[src/rtl/signed_diff_bcd_converter_pkg.sv]
// Shared types and sizing for the signed difference to BCD converter.
package signed_diff_bcd_converter_pkg;

   typedef enum logic [1:0] {StIdle, StLoad, StShift, StDone} state_e;

   localparam int unsigned DIFF_WIDTH  = 16;
   localparam int unsigned BCD_DIGITS  = 5;
   localparam int unsigned SHIFT_COUNT = 16;
   localparam int unsigned BCD_WIDTH   = 4 * BCD_DIGITS;
   localparam int unsigned CNT_WIDTH   = $clog2(SHIFT_COUNT + 1);

endpackage

[src/rtl/signed_diff_bcd_converter_dabble_correct_4.sv]
// Double-dabble digit correction: add 3 to a BCD digit of 5 or more before shifting.
module dabble_correct_4 (
   input  logic [3:0] digit_i,
   output logic [3:0] digit_o
);

   assign digit_o = (digit_i >= 4'd5) ? digit_i + 4'd3 : digit_i;

endmodule

[src/rtl/signed_diff_bcd_converter.sv]
// Sign/magnitude conversion of a 16-bit two's-complement difference to five BCD digits.
// Define LEADING_ZERO_BLANK_EN to drive the leading-zero blank mask on Blank_out5.
module signed_diff_bcd_converter
   import signed_diff_bcd_converter_pkg::*;
(
   input  logic                  clk,
   input  logic                  rst_n,
   input  logic                  Start_in,
   input  logic [DIFF_WIDTH-1:0] Diff_in16,
   input  logic                  Is_negative_in,
   output logic                  Busy_out,
   output logic                  Done_out,
   output logic                  Sign_out,
   output logic [BCD_WIDTH-1:0]  BCD_out20,
   output logic [BCD_DIGITS-1:0] Blank_out5
);

   state_e state_q, state_d;

   logic [DIFF_WIDTH-1:0]           diff_q;
   logic                            neg_q;
   logic [DIFF_WIDTH-1:0]           mag_q;
   logic [BCD_WIDTH-1:0]            acc_q;
   logic [CNT_WIDTH-1:0]            cnt_q;
   logic                            done_q;
   logic                            sign_q;
   logic [BCD_WIDTH-1:0]            bcd_q;
   logic [BCD_WIDTH-1:0]            acc_corr;
   logic [BCD_WIDTH+DIFF_WIDTH-1:0] shift_full;

   for (genvar g = 0; g < BCD_DIGITS; g++) begin : g_dabble
      dabble_correct_4 u_dabble (
         .digit_i (acc_q[4*g +: 4]),
         .digit_o (acc_corr[4*g +: 4])
      );
   end

   assign shift_full = {acc_corr, mag_q} << 1;

   always_ff @(posedge clk or negedge rst_n) begin
      if (!rst_n) begin
         state_q <= StIdle;
      end else begin
         state_q <= state_d;
      end
   end

   always_comb begin
      state_d = state_q;
      unique case (state_q)
         StIdle:  if (Start_in) state_d = StLoad;
         StLoad:  state_d = StShift;
         StShift: if (cnt_q == CNT_WIDTH'(1)) state_d = StDone;
         StDone:  state_d = StIdle;
         default: state_d = StIdle;
      endcase
   end

   always_ff @(posedge clk or negedge rst_n) begin
      if (!rst_n) begin
         diff_q <= '0;
         neg_q  <= 1'b0;
         mag_q  <= '0;
         acc_q  <= '0;
         cnt_q  <= '0;
         done_q <= 1'b0;
         sign_q <= 1'b0;
         bcd_q  <= '0;
      end else begin
         done_q <= (state_q == StDone);
         unique case (state_q)
            StIdle: begin
               if (Start_in) begin
                  diff_q <= Diff_in16;
                  neg_q  <= Is_negative_in;
               end
            end
            StLoad: begin
               mag_q <= neg_q ? (~diff_q + DIFF_WIDTH'(1)) : diff_q;
               acc_q <= '0;
               cnt_q <= CNT_WIDTH'(SHIFT_COUNT);
            end
            StShift: begin
               acc_q <= shift_full[BCD_WIDTH+DIFF_WIDTH-1 -: BCD_WIDTH];
               mag_q <= shift_full[DIFF_WIDTH-1:0];
               cnt_q <= cnt_q - CNT_WIDTH'(1);
            end
            StDone: begin
               bcd_q  <= acc_q;
               // A negative zero is reported as positive.
               sign_q <= neg_q && (diff_q != '0);
            end
            default: ;
         endcase
      end
   end

`ifdef LEADING_ZERO_BLANK_EN
   logic [BCD_DIGITS-1:0] blank_q, blank_d;
   logic                  upper_zero;

   // Ones digit is never blanked so a zero result still shows "0".
   always_comb begin
      blank_d    = '0;
      upper_zero = 1'b1;
      for (int i = BCD_DIGITS - 1; i > 0; i--) begin
         upper_zero = upper_zero && (acc_q[4*i +: 4] == 4'd0);
         blank_d[i] = upper_zero;
      end
   end

   always_ff @(posedge clk or negedge rst_n) begin
      if (!rst_n) begin
         blank_q <= '0;
      end else if (state_q == StDone) begin
         blank_q <= blank_d;
      end
   end

   assign Blank_out5 = blank_q;
`else
   assign Blank_out5 = '0;
`endif

   assign Busy_out  = (state_q != StIdle);
   assign Done_out  = done_q;
   assign Sign_out  = sign_q;
   assign BCD_out20 = bcd_q;

endmodule

[config.mk]
export PLATFORM = ihp-sg13g2
export DESIGN_NAME = signed_diff_bcd_converter
export DESIGN_NICKNAME = d
export VERILOG_FILES = /design/src/rtl/signed_diff_bcd_converter_pkg.sv /design/src/rtl/signed_diff_bcd_converter_dabble_correct_4.sv /design/src/rtl/signed_diff_bcd_converter.sv
export SDC_FILE = /design/constraint.sdc
export NUM_CORES = 1
export LEC_CHECK = 0
export ABC_AREA = 0
export BUFFER_PORTS_ARGS = -buffer_cell sg13g2_buf_2
export CAP_MARGIN = 25
export CORE_UTILIZATION = 55
export DETAILED_ROUTE_END_ITERATION = 8
export MAX_ROUTING_LAYER = Metal4
export PLACE_DENSITY = 0.8
export SLEW_MARGIN = 20
export SYNTH_ARGS = -nofsm -noshare
export SYNTH_HDL_FRONTEND = slang
export SYNTH_SLANG_ARGS = --single-unit
[constraint.sdc]
create_clock -name clk -period 1.3 [get_ports clk]
set_input_delay 0.26 -clock clk [delete_from_list [all_inputs] [get_ports clk]]
set_output_delay 0.26 -clock clk [all_outputs]
set_load 0.01 [all_outputs]
==> results of run 1 <==
[what timing repair did]
item	CTS	global route
gates resized for setup	0	1
setup buffers	0	0
endpoints found under the setup margin	0	1
[cell usage after synthesis (5+ instances only)]
master	instances
nand2b_1	17
nor3_1	6
inv_1	39
nand2_1	31
nor2b_1	8
xnor2_1	8
mux2_1	25
buf_1	31
dfrbpq_1	82
nor2_1	26
o21ai_1	70
a21oi_1	22
a22oi_1	24
nand4_1	9
nand3_1	14
or2_1	5
a221oi_1	6
buf_4	6
[cell type report]
type                            instances  area share [%]
Sequential cell                        82           46.84
Multi-Input combinational cell        297           35.73
Timing Repair Buffer                   94           9.076
Clock buffer                           17           4.569
Inverter                               39           2.475
Clock inverter                         14          0.8885
Tie cell                                5          0.4231
[kinds of logic after synthesis]
family,Yosys count,synth area share [%]
xor gates and xnor gates,12,2.270
AOI/OAI and AO/OA,122,15.41
and+or+nand+nor,137,16.08
other,1,0.09460
muxes,26,6.172
DFF,82,52.36
buffers and inverters,81,7.615
[layer usage]
layer | share of wire, % | routed length, um | vias to the layer above | global-route usage (%)
Metal1 | - | - | 1801 | -
Metal2 | 50 | 6792 | 1618 | 20.37
Metal3 | 46 | 6144 | 122 | 12.90
Metal4 | 3.9 | 524 | 0 | 0
Metal5 | 0 | 0 | - | -
[worst max-delay path: cells and delay by family (launching register included)]
kind	cells	cell delay, ns
and+or+nand+nor	1	0.07
buffers and inverters	3	0.34
DFF	1	0.22
[report_power, final]
group	switching (mW)	total, mW	internal (mW)
registers	0.685	5.67	4.99
clock network	0.684	1.64	0.960
logic	1.74	3.18	1.44
total	3.11	10.5	7.38
[path summary, 6_finish.rpt]
check	from	to	slack, ns	cells after the start
hold reg to reg	BCD_out20[16]$_DFFE_PN0P_	BCD_out20[16]$_DFFE_PN0P_	0.28	2
setup reg to reg	state_q[0]$_DFFE_PN0P_	mag_q[15]$_DFFE_PN0P_	0.15	6
hold / removal	Diff_in16[11]	diff_q[11]$_DFFE_PN0P_	0.12	2
min in group asynchronous	rst_n	diff_q[6]$_DFFE_PN0P_	0.14	1
max in group asynchronous	rst_n	BCD_out20[14]$_DFFE_PN0P_	0.76	3
setup / recovery	state_q[1]$_DFFE_PN0P_	Busy_out	0.08	4
[per-stage QoR]
stage / power [mW] / worst slack [ns]
finish: 10.49 / 0.08250
global route: 11.12 / 0.004172
CTS: 10.52 / 0.03646
detailed placement: 8.856 / 0.1730
global placement: 8.676 / 0.2317
floorplan: 7.926 / 0.2733
[registers in the layout, indices dropped and copies added, names as in the netlist]
register,flops
mag_q,16
cnt_q,5
acc_q,20
Done_out,1
BCD_out20,20
state_q,2
diff_q,16
Sign_out,1
neg_q,1
==> results by group, run 1 <==
Run status
  • Outcome: finished, violations left
  • Failing checks: fanout limit

CTS
  • Longest Clk Path Bufs: 2
  • CTS root buffer: buf_4
  • Skew-Pair Late Insertion Delay: 0.34 ns
  • # H-tree levels: 4
  • Clock sinks: 82
  • CTS buffer count: 17
  • Clock transition at path regs: 0.04 ns
  • CTS Hold Buffers Added: 0
  • CTS tree: done

Critical path
  • Crit path top cell by count: buf_2
  • Worst-path maximum fanout: 6
  • Worst EP arrival: 0.96 ns
  • Critical Path, Cell by Cell: inv_1, buf_2, nand2_1, buf_2
  • Type of origin of the critical path: flip-flop
  • Slowest cell on the critical path: dfrbpq_1
  • Max incr delay on CP: 0.22 ns
  • Crit Path Category: reg2out
  • Worst Setup End Kind: primary output
  • CP Data Required Time: around 1.0 ns

Logic synthesis
  • Ranking of synthesized cells by area: dfrbpq_1, o21ai_1, mux2_1
  • Syn_area_per_cell: 16.64 um^2
  • Post-synthesis sequential area ratio: 52.36%
  • Yosys reg bits: between 80 and 90
  • Post-Synthesis Cells: 461
  • Post-Syn Area: 7673 um^2
  • Yosys cell types: 32
  • Yosys Warn Count: 1
  • Synth top area share: a little over half
  • Synth area leader: dfrbpq_1
  • Most used DFF post-synth: dfrbpq_1

Final layout
  • Multi-input gate area: slightly above 3000 um^2
  • Reg area: 4017 um^2
  • Layout area overhead: 11.78%
  • Final Instance Area: around 8600 um^2
  • Final nets: 556
  • Commonest non-fill, non-tap cells in the layout: dfrbpq_1, o21ai_1, inv_1, buf_2, buf_1
  • Final non-filler cell total: around 550
  • Final core utilization: 64.31%
  • Fillers: 639
  • Most common cell after layout, fill and taps aside: dfrbpq_1
  • Number of diodes: 0
  • Layout cell share with drive strength beyond 1: between 10% and 20%

Placement
  • RePlAce Congestion: 0.5852
  • Placed cells: approximately 520
  • Port Buffers: 42
  • Placed inst area: just over 8000 um^2
  • Final HPWL DP: slightly above 10 mm

Floorplan
  • # Taps: 0
  • Core Box Area: 13340 um^2
  • Starting Density: 57.54%
  • Chip height: 153.1 um
  • Die area: 23440 um^2
  • Horiz. Die Dim: 153.1 um
  • I/O pin count: 48
  • Row Count: 30

Power and ir drop
  • P per Cell Area: 1224 nW/um^2
  • Maximum vdd drop: about 13 mV
  • Leak: 352.3 nW

STA
  • Tmin final: 1.218 ns
  • Post-route clock skew: 0.006758 ns
  • Final Hold Viols: 0
  • Final period util: 93.65%
  • RSZ-0062 raised after global routing: no
  • Fmax: 0.8214 GHz
  • Final Slew Violations: 0
  • Setup TNS: 0 ns
  • Endpoints failing setup: 0
  • Worst slew pin tran: ~0.27 ns
  • Final hold slack: 0.1151 ns
  • Worst relative slew slack: just under 90%
  • Max-fanout violation count: 1

Route
  • DRT Wirelength: 13.46 mm
  • Avg WL per Cell: 24.56 um
  • Initial drt markers: 261
  • Via density: 6.462
  • # DRC: 0
  • Routed vias: 3541
  • Antenna Nets Post-Route: 0
  • Drt pass-1 iters: 4

Global routing
  • Vias in the first global route: 3547
  • Pin count of the biggest net entering global routing: 17
  • Overall Global Routing Usage: 11.26%
  • Overflow after GRT: 0
  • First-pass GRT wire length: 22.33 mm
  • Initial antenna violation count: 0

Min path
  • Worst Hold Class: in2reg

Job
  • Max-cap violations: 0
Power figures use the tool's default switching activity.
==> run 2, diff against run 1 <==
--- a/config.mk
+++ b/config.mk
@@ -5,13 +5,13 @@
 export SDC_FILE = /design/constraint.sdc
 export NUM_CORES = 1
 export LEC_CHECK = 0
-export ABC_AREA = 0
+export ABC_AREA = 1
 export BUFFER_PORTS_ARGS = -buffer_cell sg13g2_buf_2
 export CAP_MARGIN = 25
 export CORE_UTILIZATION = 55
 export DETAILED_ROUTE_END_ITERATION = 8
 export MAX_ROUTING_LAYER = Metal4
-export PLACE_DENSITY = 0.8
+export PLACE_DENSITY = 0.82
 export SLEW_MARGIN = 20
 export SYNTH_ARGS = -nofsm -noshare
 export SYNTH_HDL_FRONTEND = slang
==> run 2 against run 1 <==
  * Die area fell by 9.8%
  * Core utilization up 3.8 points
  * The flow finishes with violations (fanout limit, setup timing)
  * Routed wire length is 22% lower
  * Combinational power fell by 31%
  * Area after synthesis is 13% lower
  * Sequential share of layout area grew 3.9 points
  * Via count is 18% lower
  * Maximum frequency down 12%
  * Flip-flop and latch count unchanged
  * Non-clock buffer count rose by 10
  * Hold slack worse by 0.014 ns
  * Design area is 7.6% lower
==> results by group, run 2 <==
Final layout
  • Layout cell share with drive strength beyond 1: 14.86% (+1.2 points)
  • Commonest non-fill, non-tap cells in the layout: dfrbpq_1, o21ai_1, inv_1
  • Most common cell after layout, fill and taps aside: dfrbpq_1
  • Number of diodes: 0 (unchanged)
  • Final nets: 525 (-5.6%)
  • Layout area overhead: 18.06%

Floorplan
  • Die area: 21160 um^2 (-9.8%)
  • I/O pin count: 48 (unchanged)
  • Starting Density: 57.67% (+0.14 points)
  • # Taps: 0 (unchanged)
  • Core Box Area: 11630 um^2 (-13%)
  • Horiz. Die Dim: 145.5 um (-5.0%)
  • Chip height: 145.5 um (-5.0%)
  • Row Count: 28 (-6.7%)

STA
  • Max-fanout violation count: 1 (unchanged)
  • Final hold slack: 0.1014 ns (-0.01378 ns)
  • Final period util: 106.9% (+13 points)
  • Endpoints failing setup: 3 (+3)
  • Final Hold Viols: 0 (unchanged)
  • Final Slew Violations: 0 (unchanged)
  • RSZ-0062 raised after global routing: yes
  • Worst relative slew slack: 89.93% (+0.65 points)
  • Fmax: 0.7195 GHz (-12%)
  • Worst slew pin tran: 0.2526 ns (-0.01621 ns)
  • Fin worst setup slack: -0.08984 ns (-0.1723 ns)
  • Post-route clock skew: 0.005683 ns (-0.001076 ns)
  • Tmin final: 1.390 ns (+0.1723 ns)

Global routing
  • First-pass GRT wire length: 17.55 mm (-21%)
  • Initial antenna violation count: 0 (unchanged)
  • Pin count of the biggest net entering global routing: 17 (unchanged)
  • Overall Global Routing Usage: 10.14% (-1.1 points)
  • Overflow after GRT: 0 (unchanged)
  • Vias in the first global route: 2905 (-18%)

Critical path
  • FF-to-FF Start: diff_q[0]$_DFFE_PN0P_
  • Type of origin of the critical path: flip-flop
  • Worst setup path startpoint: diff_q[0]$_DFFE_PN0P_
  • Crit Path Category: reg2reg
  • CP Data Required Time: 1.51 ns (+0.47 ns)
  • Worst Setup End Kind: flip-flop
  • Worst EP arrival: 1.60 ns (+0.64 ns)
  • Worst-path maximum fanout: 4 (-2)

CTS
  • Longest Clk Path Bufs: 2 (unchanged)
  • CTS root buffer: buf_4
  • Clock transition at path regs: 0.03 ns (about the same)
  • Clock sinks: 82 (unchanged)
  • # H-tree levels: 4 (unchanged)
  • Skew-Pair Late Insertion Delay: 0.34 ns (about the same)
  • CTS tree: done
  • CTS buffer count: 17 (unchanged)

Logic synthesis
  • Ranking of synthesized cells by area: dfrbpq_1, o21ai_1, nand2_1
  • Post-Syn Area: 6710 um^2 (-13%)
  • Yosys Warn Count: 1 (unchanged)
  • Yosys reg bits: 82 (unchanged)
  • Top-count cell post-synth: dfrbpq_1
  • Synth top area share: 59.88% (+7.5 points)
  • Synth top cells by count: dfrbpq_1, o21ai_1, nand2_1, inv_1, nor2_1
  • Yosys cell types: 21 (-34%)
  • Most used DFF post-synth: dfrbpq_1
  • Post-Synthesis Cells: 398 (-14%)
  • Synth area leader: dfrbpq_1
  • Post-synthesis sequential area ratio: 59.88% (+7.5 points)
  • Syn_area_per_cell: 16.86 um^2 (+1.3%)

Route
  • Avg WL per Cell: 20.37 um (-17%)
  • # DRC: 0 (unchanged)
  • DRT Wirelength: 10.55 mm (-22%)
  • Initial drt markers: 141 (-46%)
  • Antenna Nets Post-Route: 0 (unchanged)
  • Drt pass-1 iters: 4 (unchanged)
  • Routed vias: 2888 (-18%)
  • Via density: 5.575 (-14%)

Power and ir drop
  • Power, Total: 8.803 mW (-16%)
  • P per Cell Area: 1111 nW/um^2 (-9.2%)
  • Leak: 277.9 nW (-21%)
  • Maximum vdd drop: 11.04 mV (-14%)

Placement
  • Final HPWL DP: 8.285 mm (-19%)
  • RePlAce Congestion: 0.5977 (+2.1%)
  • Port Buffers: 42 (unchanged)

Job
  • Max-cap violations: 0 (unchanged)

Min path
  • Hold wc startpoint: Diff_in16[6]
  • Worst Hold Class: in2reg

Run status
  • Failing checks: fanout limit, setup timing
  • Outcome: finished, violations left
-- run 2: worst paths after layout --
kind                                        endpoint  slack (ns)  cells past startpoint
max                             Sign_out$_DFFE_PN0P_       -0.09                     10
min                            diff_q[6]$_DFFE_PN0P_        0.10                      3
max reg2reg                     Sign_out$_DFFE_PN0P_       -0.09                     10
min reg2reg                BCD_out20[14]$_DFFE_PN0P_        0.29                      2
max in group asynchronous  BCD_out20[14]$_DFFE_PN0P_        0.72                      3
min in group asynchronous       acc_q[3]$_DFFE_PN0P_        0.14                      1
-- run 2: kinds of logic after synthesis --
family	synth area share, %
muxes	1.082
buffers and inverters	6.328
DFF	59.88
AOI/OAI and AO/OA	15.70
other	0.1082
xor gates and xnor gates	3.678
and+or+nand+nor	13.22
-- run 2: power by group --
part	internal [mW]	switching, mW
Clock	0.968	0.651
Combinational	0.872	1.34
Sequential	4.65	0.327
-- run 2: through the flow --
step                instances  area [um^2]  setup WS, ns  setup TNS (ns)  utilization, %
finish                    518         7922      -0.08984         -0.2348           68.09
global route              518         7922       -0.2553         -0.9576           68.09
CTS                       516         7900      -0.05717         -0.1372           67.90
detailed placement        481         7403      -0.04237        -0.07932           63.63
global placement          481         7403      0.006867               0           63.63
floorplan                 402         6742      -0.05019        -0.09344               -
-- run 2: per-layer routing --
metal / GRT usage (%) / up-vias / wire length (um)
Metal1: - / 1607 / -
Metal2: 19.18 / 1226 / 5837
Metal3: 10.97 / 55 / 4413
Metal4: 0 / 0 / 299
Metal5: - / - / 0
-- run 2: layout make-up --
class | instances | area (um^2)
multi-input cells | 247 | 2266
repair buffers | 104 | 843.7
clock buffers | 18 | 399.2
inverters | 48 | 279.4
tie cells | 5 | 36.29
flip-flops and latches | 82 | 4021
clock inverters | 14 | 76.20
fillers | 555 | 3712
-- run 2: worst max-delay path, cell delays in order, from the launching register on --
cell,delay [ns]
dfrbpq_2,0.19
nor2_2,0.06
nand4_1,0.15
nor3_2,0.11
nand3_1,0.14
nor3_2,0.11
nand3_1,0.11
nand2_2,0.05
nand3_1,0.14
o21ai_1,0.14
o21ai_1,0.07
-- run 2: what timing repair did --
item                                    CTS  global route
endpoints found under the setup margin    3            10
pin swaps                                 0             1
gates resized for setup                   0             2
hold buffers                              0             0
setup buffers                             3             3
==> run 3, diff against run 2 <==
--- a/config.mk
+++ b/config.mk
@@ -8,6 +8,7 @@
 export ABC_AREA = 1
 export BUFFER_PORTS_ARGS = -buffer_cell sg13g2_buf_2
 export CAP_MARGIN = 25
+export CORE_MARGIN = 20
 export CORE_UTILIZATION = 55
 export DETAILED_ROUTE_END_ITERATION = 8
 export MAX_ROUTING_LAYER = Metal4
==> constraint.sdc (replaced) <==
create_clock -name clk -period 1.38 [get_ports clk]
set_input_delay 0.276 -clock clk [delete_from_list [all_inputs] [get_ports clk]]
set_output_delay 0.276 -clock clk [all_outputs]
set_load 0.01 [all_outputs]
==> run 3 against run 2 <==
  * The flow still finishes with violations (fanout limit, setup timing)
  * Sequential power decreased by 5.4%
  * Global-route usage shrank 0.16 points
  * Flip-flop and latch count unchanged
  * Critical path depth is the same
  * Hold slack better by 0.013 ns
  * Non-clock buffer count down 14
  * Core utilization down 0.95 points
  * Combinational power down 7%
  * Final cell count decreased by 2.9%
  * Maximum frequency down 0.73%
  * First-iteration DRC count is 31% higher
  * Critical path type unchanged
  * Critical endpoint unchanged
==> results by group, run 3 (same netlist as run 2, synthesis figures left out) <==
Run status
  • Failing checks: fanout limit, setup timing
  • Outcome: finished, violations left

Route
  • Via density: 5.740 (+2.9%)
  • DRT Wirelength: 10.93 mm (+3.6%)
  • Antenna Nets Post-Route: 0 (unchanged)
  • Metal3 wire length: 4.721 mm (+7.0%)
  • Avg WL per Cell: 21.73 um (+6.7%)
  • Metal4 routed WL: 210 um (-30%)
  • Initial drt markers: 185 (+31%)
  • # DRC: 0 (unchanged)
  • Metal2 wire length: 5.996 mm (+2.7%)
  • Routed vias: 2887 (-0.035%)
  • Drt pass-1 iters: 4 (unchanged)

Final layout
  • Layout area overhead: 16.41%
  • Number of diodes: 0 (unchanged)
  • Final nets: 511 (-2.7%)
  • Final non-filler cell total: 503 (-2.9%)
  • Fillers: 540 (-2.7%)
  • Layout cell share with drive strength beyond 1: 14.91% (+0.046 points)
  • Commonest non-fill, non-tap cells in the layout: dfrbpq_1, o21ai_1, inv_1
  • Most common cell after layout, fill and taps aside: dfrbpq_1
  • Reg area: 4023 um^2 (about the same)
  • Multi-input gate area: 2261 um^2 (-0.24%)
  • Final core utilization: 67.14% (-0.95 points)

Floorplan
  • Row Count: 28 (unchanged)
  • Die area: 22640 um^2 (+7.0%)
  • I/O pin count: 48 (unchanged)
  • Chip height: 150.5 um (+3.4%)
  • Starting Density: 57.67% (unchanged)
  • Horiz. Die Dim: 150.5 um (+3.4%)
  • Core Box Area: 11630 um^2 (unchanged)
  • # Taps: 0 (unchanged)

Global routing
  • Vias in the first global route: 2920 (+0.52%)
  • First-pass GRT wire length: 18.03 mm (+2.7%)
  • Overflow after GRT: 0 (unchanged)
  • Pin count of the biggest net entering global routing: 17 (unchanged)
  • Initial antenna violation count: 0 (unchanged)
  • Overall Global Routing Usage: 9.981% (-0.16 points)

STA
  • Fmax: 0.7143 GHz (-0.73%)
  • Final period util: 101.5% (-5.5 points)
  • Final hold slack: 0.1147 ns (+0.01335 ns)
  • Max-fanout violation count: 1 (unchanged)
  • Final Slew Violations: 0 (unchanged)
  • Tmin final: 1.400 ns (+0.01020 ns)
  • Worst slew pin tran: 0.2288 ns (-0.02384 ns)
  • Post-route clock skew: 0.007990 ns (+0.002308 ns)
  • Worst relative slew slack: 90.88% (+0.95 points)
  • Final Hold Viols: 0 (unchanged)
  • Fin worst setup slack: -0.02004 ns (+0.06980 ns)
  • Endpoints failing setup: 3 (unchanged)
  • RSZ-0062 raised after global routing: yes

Placement
  • Final HPWL DP: 8.529 mm (+3.0%)
  • Pre-CTS setup slack: -0.02826 ns (+0.01411 ns)
  • Placed cells: 468 (-2.7%)
  • Port Buffers: 42 (unchanged)
  • RePlAce Congestion: 0.6283 (+5.1%)

Power and ir drop
  • Power, Total: 8.277 mW (-6.0%)
  • Maximum vdd drop: 18.27 mV (+65%)
  • Sw Share: 26.73% (+0.41 points)
  • Clock power share: 18.5% (about the same)
  • Logic gate share of total power: 24.7% (-0.4 points)
  • Leak: 290.1 nW (+4.4%)
  • P per Cell Area: 1060 nW/um^2 (-4.6%)
  • Internal Power: 6.065 mW (-6.5%)
  • Share of power burned in registers: 56.8% (+0.3 points)
  • Sw Pwr: 2.212 mW (-4.5%)

CTS
  • Clock transition at path regs: 0.04 ns (about the same)
  • Longest Clk Path Bufs: 2 (unchanged)
  • CTS tree: done
  • CTS buffer count: 17 (unchanged)
  • CTS root buffer: buf_4
  • Skew-Pair Late Insertion Delay: 0.34 ns (about the same)
  • CTS Hold Buffers Added: 0 (unchanged)
  • Clock sinks: 82 (unchanged)
  • # H-tree levels: 4 (unchanged)

Critical path
  • Worst EP arrival: 1.61 ns (about the same)
  • Crit Path Category: reg2reg
  • Type of origin of the critical path: flip-flop
  • Worst-path maximum fanout: 4 (unchanged)
  • CP Data Required Time: 1.59 ns (+0.08 ns)
  • Worst Setup End Kind: flip-flop

Job
  • Max-cap violations: 0 (unchanged)

Min path
  • Worst Hold Class: in2reg
[run 3: cell types whose count changed in the layout (fill, tap and decap cells not counted), sizes merged]
cell,before,now
buf,122,107
[run 3: layer usage]
metal	vias up	global-route usage, %	share of wire [%]
Metal5	-	-	0
Metal4	0	0	1.9
Metal3	48	11.37	43
Metal2	1267	18.15	55
Metal1	1572	-	-
[run 3: worst paths after layout]
check	from	to	depth (start not counted)	slack (ns)
max in group asynchronous	rst_n	Done_out$_DFF_PN0_	3	0.75
min in group asynchronous	rst_n	cnt_q[0]$_DFFE_PN0P_	1	0.19
setup reg to reg	diff_q[0]$_DFFE_PN0P_	Sign_out$_DFFE_PN0P_	10	-0.02
setup / recovery	diff_q[0]$_DFFE_PN0P_	Sign_out$_DFFE_PN0P_	10	-0.02
hold / removal	Diff_in16[13]	diff_q[13]$_DFFE_PN0P_	3	0.11
hold reg to reg	cnt_q[4]$_DFFE_PN0P_	cnt_q[4]$_DFFE_PN0P_	1	0.29
[run 3: layout make-up]
class                   count  share of cell area (%)
tie cells                   5                  0.4646
inverters                  48                   3.577
flip-flops and latches     82                   51.50
repair buffers             90                   9.524
multi-input cells         247                   28.94
clock buffers              17                   5.017
clock inverters            14                  0.9756
[run 3: critical path, stage by stage (launching register included)]
cell and delay, ns:
dfrbpq_2 0.19, nor2_2 0.06, nand4_1 0.16, nor3_2 0.12
nand3_1 0.13, nor3_2 0.10, nand3_1 0.10, nand2_2 0.05
nand3_1 0.16, o21ai_1 0.13, o21ai_1 0.08
[run 3: stage by stage]
stage,TNS [ns],cell area (um^2)
floorplan,0,6739
global placement,0,7308
detailed placement,-0.04452,7308
CTS,-0.01414,7811
global route,-0.6128,7811
finish,-0.03393,7811
[run 3: what timing repair did]
action,4_1_cts,5_1_grt
endpoints found under the setup margin,2,6
gates resized for setup,3,0
setup buffers,4,2
pin swaps,0,0
[run 3: power groups by stage]
stage               Combinational (mW)  Sequential (mW)  Clock [mW]
finish                            2.05             4.70        1.53
global route                      2.33             4.76        1.66
CTS                               2.05             4.71        1.56
detailed placement                2.02             4.73           0
global placement                  1.93             4.70           0
floorplan                         1.36             4.68           0
